===== src/rtl/alu_pipe_param.sv =====
// alu_pipe_param: two-stage pipelined ALU with valid/ready handshake.
// Stage 1 captures operands; stage 2 computes and registers result and flags.
module alu_pipe_param #(
    parameter int WIDTH = 32
) (
    input  logic             clk,
    input  logic             rst_n,
    input  logic             in_valid,
    output logic             in_ready,
    input  logic [WIDTH-1:0] abus,
    input  logic [WIDTH-1:0] bbus,
    input  logic [2:0]       S,
    input  logic             Cin,
    output logic             out_valid,
    input  logic             out_ready,
    output logic [WIDTH-1:0] dbus,
    output logic             Cout,
    output logic             V,
    output logic             Z,
    output logic             N
);

    logic             v1;
    logic             v2;
    logic [WIDTH-1:0] a1;
    logic [WIDTH-1:0] b1;
    logic [2:0]       s1;
    logic             c1;
    logic             adv2;
    logic             load1;
    logic             load2;

    assign adv2      = !v2 || out_ready;
    assign in_ready  = !v1 || adv2;
    assign load1     = in_valid && in_ready;
    assign load2     = v1 && adv2;
    assign out_valid = v2;

    always_ff @(posedge clk or negedge rst_n) begin
        if (!rst_n) begin
            v1 <= 1'b0;
            a1 <= '0;
            b1 <= '0;
            s1 <= '0;
            c1 <= 1'b0;
        end else begin
            if (in_ready)
                v1 <= in_valid;
            if (load1) begin
                a1 <= abus;
                b1 <= bbus;
                s1 <= S;
                c1 <= Cin;
            end
        end
    end

    logic             is_sub;
    logic             cin_e;
    logic [WIDTH-1:0] bop;
    logic [WIDTH:0]   sum;
    logic [WIDTH-1:0] low;
    logic             c_msb;
    logic             cout_a;
    logic             v_a;
    logic             lt;
    logic [7:0]       op;

    // sub and slt share the inverted-B adder path; slt forces carry-in
    assign is_sub = (s1 == 3'b011) || (s1 == 3'b111);
    assign cin_e  = (s1 == 3'b111) ? 1'b1 : c1;
    assign bop    = is_sub ? ~b1 : b1;
    assign sum    = {1'b0, a1} + {1'b0, bop}
                  + {{WIDTH{1'b0}}, cin_e};
    assign low    = {1'b0, a1[WIDTH-2:0]}
                  + {1'b0, bop[WIDTH-2:0]}
                  + {{(WIDTH-1){1'b0}}, cin_e};
    assign c_msb  = low[WIDTH-1];
    assign cout_a = sum[WIDTH];
    assign v_a    = c_msb ^ cout_a;
    assign lt     = sum[WIDTH-1] ^ v_a;
    assign op     = 8'd1 << s1;

    logic [WIDTH-1:0] r;
    logic             rc;
    logic             rv;

    always_comb begin
        r  = '0;
        rc = 1'b0;
        rv = 1'b0;
        unique case (1'b1)
            op[0]: r = a1 ^ b1;
            op[1]: r = ~(a1 ^ b1);
            op[2]: begin
                r  = sum[WIDTH-1:0];
                rc = cout_a;
                rv = v_a;
            end
            op[3]: begin
                r  = sum[WIDTH-1:0];
                rc = cout_a;
                rv = v_a;
            end
            op[4]: r = a1 | b1;
            op[5]: r = ~(a1 | b1);
            op[6]: r = a1 & b1;
            op[7]: r = {{(WIDTH-1){1'b0}}, lt};
            default: r = 'x;
        endcase
    end

    always_ff @(posedge clk or negedge rst_n) begin
        if (!rst_n) begin
            v2   <= 1'b0;
            dbus <= '0;
            Cout <= 1'b0;
            V    <= 1'b0;
            Z    <= 1'b0;
            N    <= 1'b0;
        end else begin
            if (adv2)
                v2 <= v1;
            if (load2) begin
                dbus <= r;
                Cout <= rc;
                V    <= rv;
                Z    <= (r == '0);
                N    <= r[WIDTH-1];
            end
        end
    end

endmodule


===== config.mk =====
export PLATFORM = ihp-sg13g2
export DESIGN_NAME = alu_pipe_param
export DESIGN_NICKNAME = d
export VERILOG_FILES = /design/src/rtl/alu_pipe_param.sv
export SDC_FILE = /design/constraint.sdc
export NUM_CORES = 1
export LEC_CHECK = 0
export BUFFER_PORTS_ARGS = -buffer_cell sg13g2_buf_2
export CAP_MARGIN = 0
export CORE_ASPECT_RATIO = 1.4
export CORE_MARGIN = 20
export CORE_UTILIZATION = 40
export DETAILED_ROUTE_END_ITERATION = 10
export GPL_TIMING_DRIVEN = 0
export HOLD_SLACK_MARGIN = 0.1
export PLACE_DENSITY_LB_ADDON = 0.3
export SYNTH_ARGS = -nofsm -noshare
export SYNTH_HDL_FRONTEND = slang
export SYNTH_SLANG_ARGS = --single-unit

===== constraint.sdc =====
create_clock -name clk -period 3.55 [get_ports clk]
set_input_delay 0.8875 -clock clk [delete_from_list [all_inputs] [get_ports clk]]
set_output_delay 0.8875 -clock clk [all_outputs]
set_load 0.01 [all_outputs]

===== ihp-sg13g2_excerpts/config.mk =====
# From ihp-sg13g2/config.mk (excerpt)
# The design's config.mk overrides what is set with ?=.
export DONT_USE_CELLS += \
sg13g2_lgcp_1 \
sg13g2_sighold \
sg13g2_slgcp_1 \
sg13g2_dfrbp_2
export IO_PLACER_V ?= Metal2
export IO_PLACER_H ?= Metal3
export CORE_MARGIN ?= 17.5
export PLACE_DENSITY ?= 0.65
export MIN_ROUTING_LAYER    ?= Metal2
export MAX_ROUTING_LAYER    ?= Metal5

===== ihp-sg13g2_excerpts/tech.lef =====
# From ihp-sg13g2/lef/sg13g2_tech.lef (excerpt)
LAYER Metal1
  TYPE ROUTING ;
  DIRECTION HORIZONTAL ;
  PITCH 0.42 ;
  WIDTH 0.16 ;
END Metal1
LAYER Metal2
  TYPE ROUTING ;
  DIRECTION VERTICAL ;
  PITCH 0.48 ;
  WIDTH 0.20 ;
END Metal2
LAYER Metal3
  TYPE ROUTING ;
  DIRECTION HORIZONTAL ;
  PITCH 0.42 ;
  WIDTH 0.20 ;
END Metal3
LAYER Metal4
  TYPE ROUTING ;
  DIRECTION VERTICAL ;
  PITCH 0.48 ;
  WIDTH 0.20 ;
END Metal4
LAYER Metal5
  TYPE ROUTING ;
  DIRECTION HORIZONTAL ;
  PITCH 0.42 ;
  WIDTH 0.20 ;
END Metal5
# From ihp-sg13g2/lef/sg13g2_stdcell.lef (excerpt)
SITE CoreSite
  CLASS CORE ;
  SIZE 0.48 BY 3.78 ;
END CoreSite

===== ihp-sg13g2_excerpts/setRC.tcl =====
# From ihp-sg13g2/setRC.tcl (excerpt)
# kohm/um and pF/um, for estimates until the routed wires are extracted.
set_layer_rc -layer Metal2 -resistance 2.53519E-03 -capacitance 1.69121E-04
set_layer_rc -layer Metal3 -resistance 1.54329E-03 -capacitance 1.82832E-04
set_layer_rc -layer Metal4 -resistance 6.31424E-04 -capacitance 1.66454E-04
set_layer_rc -layer Metal5 -resistance 6.84051E-04 -capacitance 8.57431E-05
set_wire_rc -signal -resistance 2.07259E-03 -capacitance 1.73072E-04
set_wire_rc -clock -resistance 2.48603E-03 -capacitance 1.44812E-04

===== ihp-sg13g2_excerpts/cells.lib =====
/* An excerpt, not the whole library; the values are those that the flow read. Cells: for some kinds
   of gate, the type with the most instances after synthesis of the first run. Some cells of the
   worst setup path after synthesis of the first run are included. Delay tables are given for some
   arcs of that path. Where several tables fit an arc's edges, the slowest sets its delay; tables
   that set no delay on this path are left out. The other tables are samples, cut to their first
   index points. Other cells, attributes and tables are omitted. */
/* ihp-sg13g2/lib/sg13g2_stdcell_typ_1p20V_25C.lib */
library (sg13g2_stdcell_typ_1p20V_25C) {
  delay_model : table_lookup;
  capacitive_load_unit (1,pf);
  leakage_power_unit : "1pW";
  time_unit : "1ns";
  voltage_unit : "1V";
  input_threshold_pct_fall : 50;
  input_threshold_pct_rise : 50;
  nom_temperature : 25;
  nom_voltage : 1.2;
  output_threshold_pct_fall : 50;
  output_threshold_pct_rise : 50;
  slew_lower_threshold_pct_fall : 20;
  slew_lower_threshold_pct_rise : 20;
  slew_upper_threshold_pct_fall : 80;
  slew_upper_threshold_pct_rise : 80;
  operating_conditions (sg13g2_stdcell_typ_1p20V_25C) {
    process : 1;
    temperature : 25;
    voltage : 1.2;
  }
  power_lut_template (POWER_7x7ds1) {
    variable_1 : input_transition_time;
    variable_2 : total_output_net_capacitance;
  }
  lu_table_template (TIMING_DELAY_7x7ds1) {
    variable_1 : input_net_transition;
    variable_2 : total_output_net_capacitance;
  }
  cell (sg13g2_a21oi_1) {
    area : 9.072;
    cell_leakage_power : 114.477;
    pin (Y) {
      direction : "output";
      function : "!((A1*A2)+B1)";
    }
    pin (A1) {
      direction : "input";
      capacitance : 0.00301392;
    }
    pin (A2) {
      direction : "input";
      capacitance : 0.00304949;
    }
    pin (B1) {
      direction : "input";
      capacitance : 0.00287829;
    }
  }
  cell (sg13g2_a221oi_1) {
    area : 14.5152;
    pin (Y) {
      direction : "output";
      function : "!((A1*A2)+(B1*B2)+C1)";
      timing () {
        related_pin : "B2";
        timing_sense : negative_unate;
        timing_type : combinational;
        when : "(A1 * !A2 * B1 * !C1)";
        cell_rise (TIMING_DELAY_7x7ds1) {
          index_1 ("0.0186, 0.0966, 0.174, 0.3294, 0.6408, 1.263, 2.5074");
          index_2 ("0.001, 0.0234, 0.039, 0.0648, 0.108, 0.18, 0.3");
          values ( \
            "0.107336, 0.3069, 0.444153, 0.670791, 1.05023, 1.68157, 2.73412", \
            "0.136267, 0.33759, 0.475176, 0.70241, 1.08132, 1.71433, 2.76564", \
            "0.157489, 0.364341, 0.502094, 0.729024, 1.10886, 1.74051, 2.79396", \
            "0.190059, 0.415989, 0.55627, 0.784059, 1.16386, 1.79589, 2.8489", \
            "0.23475, 0.5061, 0.657984, 0.894278, 1.27707, 1.90975, 2.9628", \
            "0.292029, 0.639331, 0.81966, 1.08393, 1.48967, 2.13348, 3.18669", \
            "0.375875, 0.83052, 1.06028, 1.38107, 1.84952, 2.54799, 3.6347" \
          );
        }
      }
    }
    pin (A1) {
      direction : "input";
      capacitance : 0.00296655;
    }
    pin (A2) {
      direction : "input";
      capacitance : 0.00300247;
    }
    pin (B1) {
      direction : "input";
      capacitance : 0.00292453;
    }
    pin (B2) {
      direction : "input";
      capacitance : 0.00302059;
    }
    pin (C1) {
      direction : "input";
      capacitance : 0.0028559;
    }
  }
  cell (sg13g2_buf_1) {
    area : 7.2576;
    cell_leakage_power : 110.317;
    pin (X) {
      direction : "output";
      function : "A";
    }
    pin (A) {
      direction : "input";
      capacitance : 0.00226339;
    }
  }
  cell (sg13g2_dfrbpq_1) {
    area : 48.9888;
    pin (Q) {
      direction : "output";
      function : "IQ";
      timing () {
        related_pin : "CLK";
        timing_sense : non_unate;
        timing_type : rising_edge;
        cell_rise (TIMING_DELAY_7x7ds1) {
          index_1 ("0.0186, 0.0966, 0.174, 0.3294, 0.6408, 1.263, 2.5074");
          index_2 ("0.001, 0.0234, 0.039, 0.0648, 0.108, 0.18, 0.3");
          values ( \
            "0.156312, 0.221556, 0.264872, 0.336742, 0.456284, 0.655461, 0.98727", \
            "0.193883, 0.259702, 0.303134, 0.374646, 0.494267, 0.693571, 1.02603", \
            "0.219552, 0.28525, 0.328671, 0.400172, 0.519756, 0.718981, 1.05283", \
            "0.258003, 0.323679, 0.367198, 0.438686, 0.558207, 0.75734, 1.0894", \
            "0.313349, 0.378983, 0.422406, 0.494019, 0.613563, 0.812697, 1.14462", \
            "0.389671, 0.455303, 0.498808, 0.570266, 0.689911, 0.889149, 1.22102", \
            "0.492522, 0.55849, 0.601935, 0.673454, 0.793027, 0.992345, 1.32417" \
          );
        }
      }
    }
    pin (CLK) {
      direction : "input";
      capacitance : 0.00276968;
    }
    pin (D) {
      direction : "input";
      capacitance : 0.00141962;
    }
    pin (RESET_B) {
      direction : "input";
      capacitance : 0.00508666;
    }
    ff (IQ,IQN) {
      clear : "RESET_B'";
      clocked_on : "CLK";
      next_state : "D";
    }
  }
  cell (sg13g2_nand2_1) {
    area : 7.2576;
    cell_leakage_power : 81.2456;
    pin (Y) {
      direction : "output";
      function : "!(A*B)";
    }
    pin (A) {
      direction : "input";
      capacitance : 0.00288593;
    }
    pin (B) {
      direction : "input";
      capacitance : 0.00297812;
    }
  }
  cell (sg13g2_nor2_1) {
    area : 7.2576;
    cell_leakage_power : 82.9235;
    pin (Y) {
      direction : "output";
      function : "!(A+B)";
    }
    pin (A) {
      direction : "input";
      capacitance : 0.00304068;
    }
    pin (B) {
      direction : "input";
      capacitance : 0.00291906;
    }
  }
  cell (sg13g2_o21ai_1) {
    area : 9.072;
    cell_leakage_power : 126.64;
    pin (Y) {
      direction : "output";
      function : "!((A1+A2)*B1)";
      timing () {
        related_pin : "A2";
        timing_sense : negative_unate;
        timing_type : combinational;
        cell_rise (TIMING_DELAY_7x7ds1) {
          index_1 ("0.0186, 0.0966, 0.174, 0.3294, 0.6408, 1.263, 2.5074");
          index_2 ("0.001, 0.0234, 0.039, 0.0648, 0.108, 0.18, 0.3");
          values ( \
            "0.0584838, 0.216364, 0.323736, 0.501108, 0.797254, 1.29094, 2.11355", \
            "0.0878974, 0.251992, 0.359716, 0.537206, 0.834034, 1.32767, 2.1505", \
            "0.108542, 0.286795, 0.394957, 0.572486, 0.869307, 1.3633, 2.186", \
            "0.138326, 0.351492, 0.466028, 0.646014, 0.942668, 1.43697, 2.25916", \
            "0.182284, 0.454787, 0.590403, 0.787454, 1.09313, 1.58775, 2.4096", \
            "0.246029, 0.602823, 0.773941, 1.01491, 1.36082, 1.8818, 2.7062", \
            "0.341258, 0.812032, 1.03885, 1.34698, 1.78162, 2.39048, 3.28783" \
          );
        }
      }
      internal_power () {
        related_pin : "B1";
        rise_power (POWER_7x7ds1) {
          index_1 ("0.0186, 0.0966");
          index_2 ("0.001, 0.0234, 0.039");
          values ( \
            "0.00172614, 0.00224959, 0.00224182", \
            "0.00156982, 0.00200902, 0.00204874" \
          );
        }
      }
    }
    pin (A1) {
      direction : "input";
      capacitance : 0.00337155;
    }
    pin (A2) {
      direction : "input";
      capacitance : 0.0033406;
    }
    pin (B1) {
      direction : "input";
      capacitance : 0.00320963;
    }
  }
}

# ---- Use of the excerpt's cells after synthesis of the first run
# lib_cell n total_area_um2
set synth_cell_usage {}
lappend synth_cell_usage {o21ai_1 194 1760.0}
lappend synth_cell_usage {buf_1 137 994.3}
lappend synth_cell_usage {nand2_1 122 885.4}
lappend synth_cell_usage {a21oi_1 120 1088.6}
lappend synth_cell_usage {nor2_1 113 820.1}
lappend synth_cell_usage {dfrbpq_1 105 5143.8}
lappend synth_cell_usage {a221oi_1 35 508.0}
lappend synth_cell_usage {{types not in the excerpt (25)} 517 6142.0}
lappend synth_cell_usage {total 1343 17342.3}

# ---- Slew, load and delay along the worst setup path after synthesis of the first run
# No wires, ideal clock.
dict set report synth_path_start {
  path_type {register to register}
  launch_clock_arrival_ns 0.0000
}
# lib_cell pins edges input_transition_ns fanout load_pF cell_delay_ns t_out_ns
set synth_arcs {}
lappend synth_arcs {dfrbpq_1 {CLK to Q} {rise to rise} 0.0000 2 0.0113 0.1773 0.1773}
lappend synth_arcs {and2_1 {B to X} {rise to rise} 0.0567 1 0.0039 0.0948 0.2721}
lappend synth_arcs {buf_4 {A to X} {rise to rise} 0.0310 4 0.0240 0.0963 0.3684}
lappend synth_arcs {mux2_2 {S to X} {rise to fall} 0.0414 4 0.0120 0.1885 0.5569}
lappend synth_arcs {o21ai_1 {A2 to Y} {fall to rise} 0.0502 1 0.0030 0.0851 0.6420}
lappend synth_arcs {a221oi_1 {A2 to Y} {rise to fall} 0.0714 1 0.0026 0.0849 0.7269}
lappend synth_arcs {buf_2 {A to X} {fall to fall} 0.0677 5 0.0139 0.1015 0.8284}
lappend synth_arcs {or2_1 {A to X} {fall to fall} 0.0358 2 0.0063 0.1146 0.9430}
lappend synth_arcs {o21ai_1 {A2 to Y} {fall to rise} 0.0379 3 0.0090 0.1227 1.0656}
lappend synth_arcs {a21o_1 {A1 to X} {rise to rise} 0.1264 2 0.0059 0.1421 1.2077}
lappend synth_arcs {nand2_1 {A to Y} {rise to fall} 0.0418 2 0.0062 0.0602 1.2679}
lappend synth_arcs {a221oi_1 {B2 to Y} {fall to rise} 0.0558 3 0.0116 0.2160 1.4839}
lappend synth_arcs {o21ai_1 {B1 to Y} {rise to fall} 0.2130 1 0.0022 0.0739 1.5578}
lappend synth_arcs {buf_1 {A to X} {fall to fall} 0.0579 8 0.0232 0.1247 1.6825}
lappend synth_arcs {nand4_1 {C to Y} {fall to rise} 0.0796 2 0.0063 0.0754 1.7579}
lappend synth_arcs {nand4_1 {C to Y} {rise to fall} 0.0670 1 0.0036 0.1156 1.8735}
lappend synth_arcs {buf_4 {A to X} {fall to fall} 0.0831 5 0.0161 0.1040 1.9775}
lappend synth_arcs {a221oi_1 {A2 to Y} {fall to rise} 0.0295 3 0.0090 0.1946 2.1721}
lappend synth_arcs {a21o_1 {A2 to X} {rise to rise} 0.1841 1 0.0027 0.1499 2.3220}
lappend synth_arcs {buf_2 {A to X} {rise to rise} 0.0302 5 0.0152 0.0834 2.4055}
lappend synth_arcs {a21o_1 {A2 to X} {rise to rise} 0.0430 1 0.0030 0.1013 2.5068}
lappend synth_arcs {a21oi_1 {A1 to Y} {rise to fall} 0.0294 1 0.0033 0.0533 2.5601}
lappend synth_arcs {o21ai_1 {A1 to Y} {fall to rise} 0.0491 2 0.0062 0.1150 2.6751}
lappend synth_arcs {a21o_1 {A1 to X} {rise to rise} 0.1014 1 0.0014 0.1195 2.7946}
dict set report synth_capture {
  arrival_time_ns 2.7946
  required_ns 3.4330
  setup_slack_ns 0.6384
}

==> qor.yml, run 1 <==
sta:
  max_slew_margin_pct: 84.1
  hold_violations: 0
  drv_slew: 0
  setup_ws_ps: 107
  post-route-min-period_ps: 3440
  setup_violations: 0
  fanout_violations: 1
  finClkSkew_ps: 21.0
  fmaxAchievable_mhz: 290
  worst_slew_pin_slew_ps: 398
  finalCritPeriodShare_pct: 97.0
synthesis:
  netlist_instances: 1343
  yosysTopAreaCellShare_pct: 29.7
  ys_seq_area_share_pct: 29.7
  ys_warn_count: 1
  yosysTopAreaCell: "dfrbpq_1"
  synth-seq-cells: 105
  ys_types: 32
  syn_area_sq_mm: 0.0173
  avgSynthCellArea_sq_um: 12.9
  syn_nets: 1415
  synthFlopType: "dfrbpq_1"
  ys_top_cells_by_count: "o21ai_1 (194), buf_1 (137), nand2_1 (122)"
  synth_most_common_cell: "o21ai_1"
  synthTopCellsByArea: "dfrbpq_1 (30%), o21ai_1 (10%), mux2_1 (9.5%), a21oi_1 (6.3%), buf_1 (5.7%)"
clock_network:
  cts_tree: "done"
  cts_made_buffers: 17
  cts_root_buffer: "buf_8"
  path_clk_slew_ps: 30
  clock_sinks: 105
  htreeDepth: 4
  cts.path.max_buffers: 2
  worstSkewPairLatency_ps: 320
setup_path:
  crit_type: "reg2reg"
  reg2regPathDepth: 25
  cpPeakStageDelay_ps: 220
  cp.arrival_ps: 3640
  start_kind: "flip-flop"
  cp_max_fo: 8
  crit_required_ps: 3750
  cpMaxStageDelayCell: "o21ai_1"
  end_kind: "flip-flop"
floorplan:
  ioPinCount: 110
  core_area_sq_mm: 0.0425
  die_area_sq_mm: 0.0619
  rows: 64
  die_w_um: 216
  start_util_pct: 40.8
  die_h_um: 286
  taps: 0
global_routing:
  grt_use_total_pct: 10.8
  grt_pass1_vias: 10300
  grt_max_degree: 17
  grt_antenna_before_repair: 0
  grt_pass1_wl_mm: 75.0
  gr-total-overflow: 0
place:
  port-buffer-count: 109
  pre_cts_ws_ps: -1390
  routabilityCongestion: 0.502
  hpwl_mm: 40.5
cells_and_area:
  multi_input_area_sq_mm: 0.0108
  ff_latch_area_sq_mm: 0.00515
  n_antenna_cell: 0
  area_growth_pct: 20.0
  fill_cells: 2647
  finalNetCount: 1724
  drive_above_1_share_pct: 13.0
power:
  power.internal_w: 0.00368
  power_frac_comb_pct: 46.0
  peakVddDrop_mv: 6.26
  power_switching_w: 0.00199
  switching_share_pct: 35.1
  leakagePower_nw: 1460
  p_seq_share_pct: 35.3
  finalPower_w: 0.00567
  power_density_mw_per_mm2: 272
  p_clk_share_pct: 18.7
hold_path:
  min_path_type: "reg2reg"
  worstHoldPathCells: 2
detailed_routing:
  drt_iter0_markers: 899
  dr.pass1.iters: 5
  route.detailed.drc: 0
  avgViaCountPerCell: 6.72
  wire_per_inst_um: 30.8
  ant_nets: 0
  via_count: 11100
  routed_wl_mm: 51.0
run_status:
  violations: "fanout limit"
  status: "finished with violations"
flow_run:
  drv_cap: 0
==> what timing repair did <==
action                     in CTS  in global routing
resized for setup              36                 39
setup endpoints to repair      23                  7
hold buffers                    0                  0
pin swaps                      14                 37
setup buffers                  36                 31
cloned                          0                  0
==> critical path: cells and delay by family, from the launching register on <==
kind / cells / cell delay (ps)
buf+inv: 7 / 710
xor+xnor: 1 / 130
flops: 1 / 190
compound gates: 10 / 1340
simple gates: 6 / 790
mux: 1 / 140
==> power by group through the flow <==
stage          Clock, W  Sequential, W  Combinational, W
2_1_floorplan         0        0.00203           0.00155
3_3_place_gp          0        0.00201           0.00221
3_5_place_dp          0        0.00202           0.00234
4_1_cts         0.00108        0.00200           0.00246
5_1_grt         0.00112        0.00202           0.00285
6_report        0.00106        0.00200           0.00261
==> state kept, by name, indices dropped and copies added (netlist names), 3 cells and up <==
register,cells
a1,32
s1,3
dbus,31
b1,32
==> cells in the final DEF, fill, tap and decap left out <==
cell	n
and2_1	51
xnor2_1	48
nor4_1	6
mux2_1	91
a21o_1	25
and3_1	5
nor2_1	110
a21oi_1	112
dfrbpq_2	2
dfrbpq_1	103
a22oi_1	42
o21ai_1	194
nand2b_1	29
a221oi_1	35
or3_1	5
nand4_1	15
nor2_2	3
buf_1	275
or2_1	22
nor2b_2	1
nand3_1	32
buf_2	149
nand2_1	120
or4_1	3
nor3_1	29
nor2b_1	16
nand3b_1	10
nor4_2	2
nand2_2	3
inv_1	46
and4_1	4
buf_8	18
buf_16	16
buf_4	7
a21oi_2	12
a21o_2	1
xor2_1	14
mux2_2	1
==> area by class of cell <==
class	count	area share, %
clock buffer	17	3.60
timing repair buffer	292	12.2
buffer	156	6.26
multi-input combinational	1041	52.0
sequential	105	24.7
clock inverter	7	0.183
inverter	39	1.02
==> per-stage QoR <==
| step | util, % | cells | TNS, ps | instance area (sq um) | hold slack (ps) |
|---|---|---|---|---|---|
| floorplan | - | 1343 | 0 | 17300 | 273 |
| global placement | 43.1 | 1452 | -177 | 18300 | 274 |
| detailed placement | 45.1 | 1568 | -13920 | 19200 | 277 |
| CTS | 47.9 | 1627 | 0 | 20400 | 287 |
| global route | 49.0 | 1657 | -32.3 | 20800 | 300 |
| finish | 49.0 | 1657 | 0 | 20800 | 282 |
==> cell families after synthesis <==
group / synth area share [%]
AOI/OAI and AO/OA: 24.2
xor gates and xnor gates: 5.19
and+or+nand+nor: 22.8
DFF: 29.7
buffers and inverters: 8.48
muxes: 9.64
==> metal layers <==
metal	GRT usage, %	wire [um]
Metal5	0	6
Metal3	14.9	19600
Metal4	1.39	5920
Metal2	28.5	25500
==> path summary, 6_finish.rpt <==
check                      slack (ps)                    to            startpoint
hold reg to reg                   280  dbus[26]$_DFFE_PN0P_  dbus[26]$_DFFE_PN0P_
max in group asynchronous        1690  dbus[19]$_DFFE_PN0P_                 rst_n
min in group asynchronous        1050     b1[9]$_DFFE_PN0P_                 rst_n
setup reg to reg                  110         Z$_DFFE_PN0P_     s1[1]$_DFFE_PN0P_
hold / removal                    280  dbus[26]$_DFFE_PN0P_  dbus[26]$_DFFE_PN0P_
setup / recovery                  110         Z$_DFFE_PN0P_     s1[1]$_DFFE_PN0P_
Power figures use the tool's default switching activity.
==> run 2: changes to the inputs <==
Settings changed: CELL_PAD_IN_SITES_DETAIL_PLACEMENT set to 1, CELL_PAD_IN_SITES_GLOBAL_PLACEMENT set to 1.
==> qor.yml, run 2 (same netlist as run 1, synthesis figures left out) <==
detailed_routing:
  routed_wl_mm: 56.2
  wire_per_inst_um: 33.4
  ant_nets: 0
  avgViaCountPerCell: 6.85
  via_count: 11500
  drt_iter0_markers: 927
  dr.pass1.iters: 5
  route.detailed.drc: 0
flow_run:
  drv_cap: 0
sta:
  setup_violations: 1
  drv_slew: 0
  hold_violations: 0
  tns_ps: -75.5
  max_slew_margin_pct: 82.7
  finalCritPeriodShare_pct: 102
  post-route-min-period_ps: 3630
  rsz0062_at_grt: "true"
  finClkSkew_ps: 8.58
  worst_slew_pin_slew_ps: 434
  fanout_violations: 1
  fmaxAchievable_mhz: 276
  setup_ws_ps: -75.5
place:
  hpwl_mm: 43.9
  pre_cts_ws_ps: -1510
  place_area_sq_mm: 0.0192
  place_inst: 1569
  port-buffer-count: 109
  routabilityCongestion: 0.484
clock_network:
  clock_sinks: 105
  worstSkewPairLatency_ps: 310
  postCtsHoldBufs: 0
  htreeDepth: 4
  cts.path.max_buffers: 2
  path_clk_slew_ps: 30
  cts_made_buffers: 17
  cts_tree: "done"
  cts_root_buffer: "buf_8"
setup_path:
  end_kind: "flip-flop"
  r2r-start: "s1[0]$_DFFE_PN0P_"
  crit_type: "reg2reg"
  crit_required_ps: 3740
  cp.arrival_ps: 3820
  cpMaxStageDelayCell: "or4_1"
  start_kind: "flip-flop"
  startpoint: "s1[0]$_DFFE_PN0P_"
  cpPeakStageDelay_ps: 260
  crit_top_cell: "buf_1"
  cp_max_fo: 3
power:
  power_density_mw_per_mm2: 273
  leakagePower_nw: 1280
  peakVddDrop_mv: 9.66
floorplan:
  start_util_pct: 40.8
  die_h_um: 286
  taps: 0
  die_w_um: 216
  core_area_sq_mm: 0.0425
  die_area_sq_mm: 0.0619
  rows: 64
  ioPinCount: 110
hold_path:
  min_path_type: "reg2reg"
  hp-start: "dbus[2]$_DFFE_PN0P_"
cells_and_area:
  finalNetCount: 1751
  fill_cells: 3161
  utilization_pct: 49.7
  final_area_sq_mm: 0.0211
  area_growth_pct: 21.8
  final_common_cell: "buf_1"
  biggestRegsByFlops: "a1 (32), b1 (32), dbus (31)"
  n_antenna_cell: 0
  layout_common_cells: "buf_1 (306), o21ai_1 (194), buf_2 (143), nand2_1 (119), a21oi_1 (114)"
  final-instance-count-excl-fill: 1684
  drive_above_1_share_pct: 12.5
global_routing:
  grt_pass1_wl_mm: 81.1
  gr-total-overflow: 0
  grt_use_total_pct: 11.8
  grt_pass1_vias: 10800
  grt_max_degree: 17
  grt_antenna_before_repair: 0
run_status:
  violations: "fanout limit, setup timing"
  status: "finished with violations"
run 2: cell types whose count changed in the layout (fill, tap and decap cells not counted), sizes merged:
cell  before  now
buf      465  492
run 2: critical path: cells and delay by family (launching register included):
family                 cells  cell delay [ps]
and+or+nand+nor           10             1540
buffers and inverters     20             1500
AOI/OAI and AO/OA          2              190
muxes                      1              100
DFF                        1              190
run 2: per-stage QoR:
step                      hold slack (ps)  total power (W)
after floorplan                       273          0.00358
after global placement                274          0.00425
after detailed placement              276          0.00441
after CTS                             285          0.00561
after global routing                  301          0.00610
final                                 283          0.00578
run 2: final timing paths:
kind	endpoint	slack, ps	cells past startpoint
worst max-delay path	Z$_DFFE_PN0P_	-80	33
worst min-delay path	dbus[2]$_DFFE_PN0P_	280	2
worst min register to register	dbus[2]$_DFFE_PN0P_	280	2
max in group asynchronous	dbus[17]$_DFFE_PN0P_	1620	5
worst max register to register	Z$_DFFE_PN0P_	-80	33
min in group asynchronous	b1[9]$_DFFE_PN0P_	1120	2
run 2: what timing repair did:
item / 4_1_cts / 5_1_grt
pin swaps: 17 / 42
gates resized for setup: 44 / 35
setup buffers: 34 / 59
endpoints found under the setup margin: 24 / 9
run 2: cell type report:
cell class                 count  area (sq um)  area share, %
multi-input combinational   1041         10800           51.1
sequential                   105          5150           24.4
timing repair buffer         319          2870           13.6
buffer                       156          1310           6.19
clock buffer                  17           749           3.55
inverter                      39           212           1.00
clock inverter                 7          38.1          0.180
run 2: per-layer routing:
metal   vias up  part of all wire (%)  wire length (um)  global-route usage [%]
Metal3      539                    38             21400                    16.2
Metal5        -                 0.069                39                       0
Metal2     5553                    53             30000                    31.4
Metal4        2                   8.5              4780                    1.16
Metal1     5435                     -                 -                       -
run 2: power breakdown:
part           internal [W]  switching [W]
registers           0.00192      0.0000807
clock network      0.000682       0.000383
logic               0.00110        0.00162
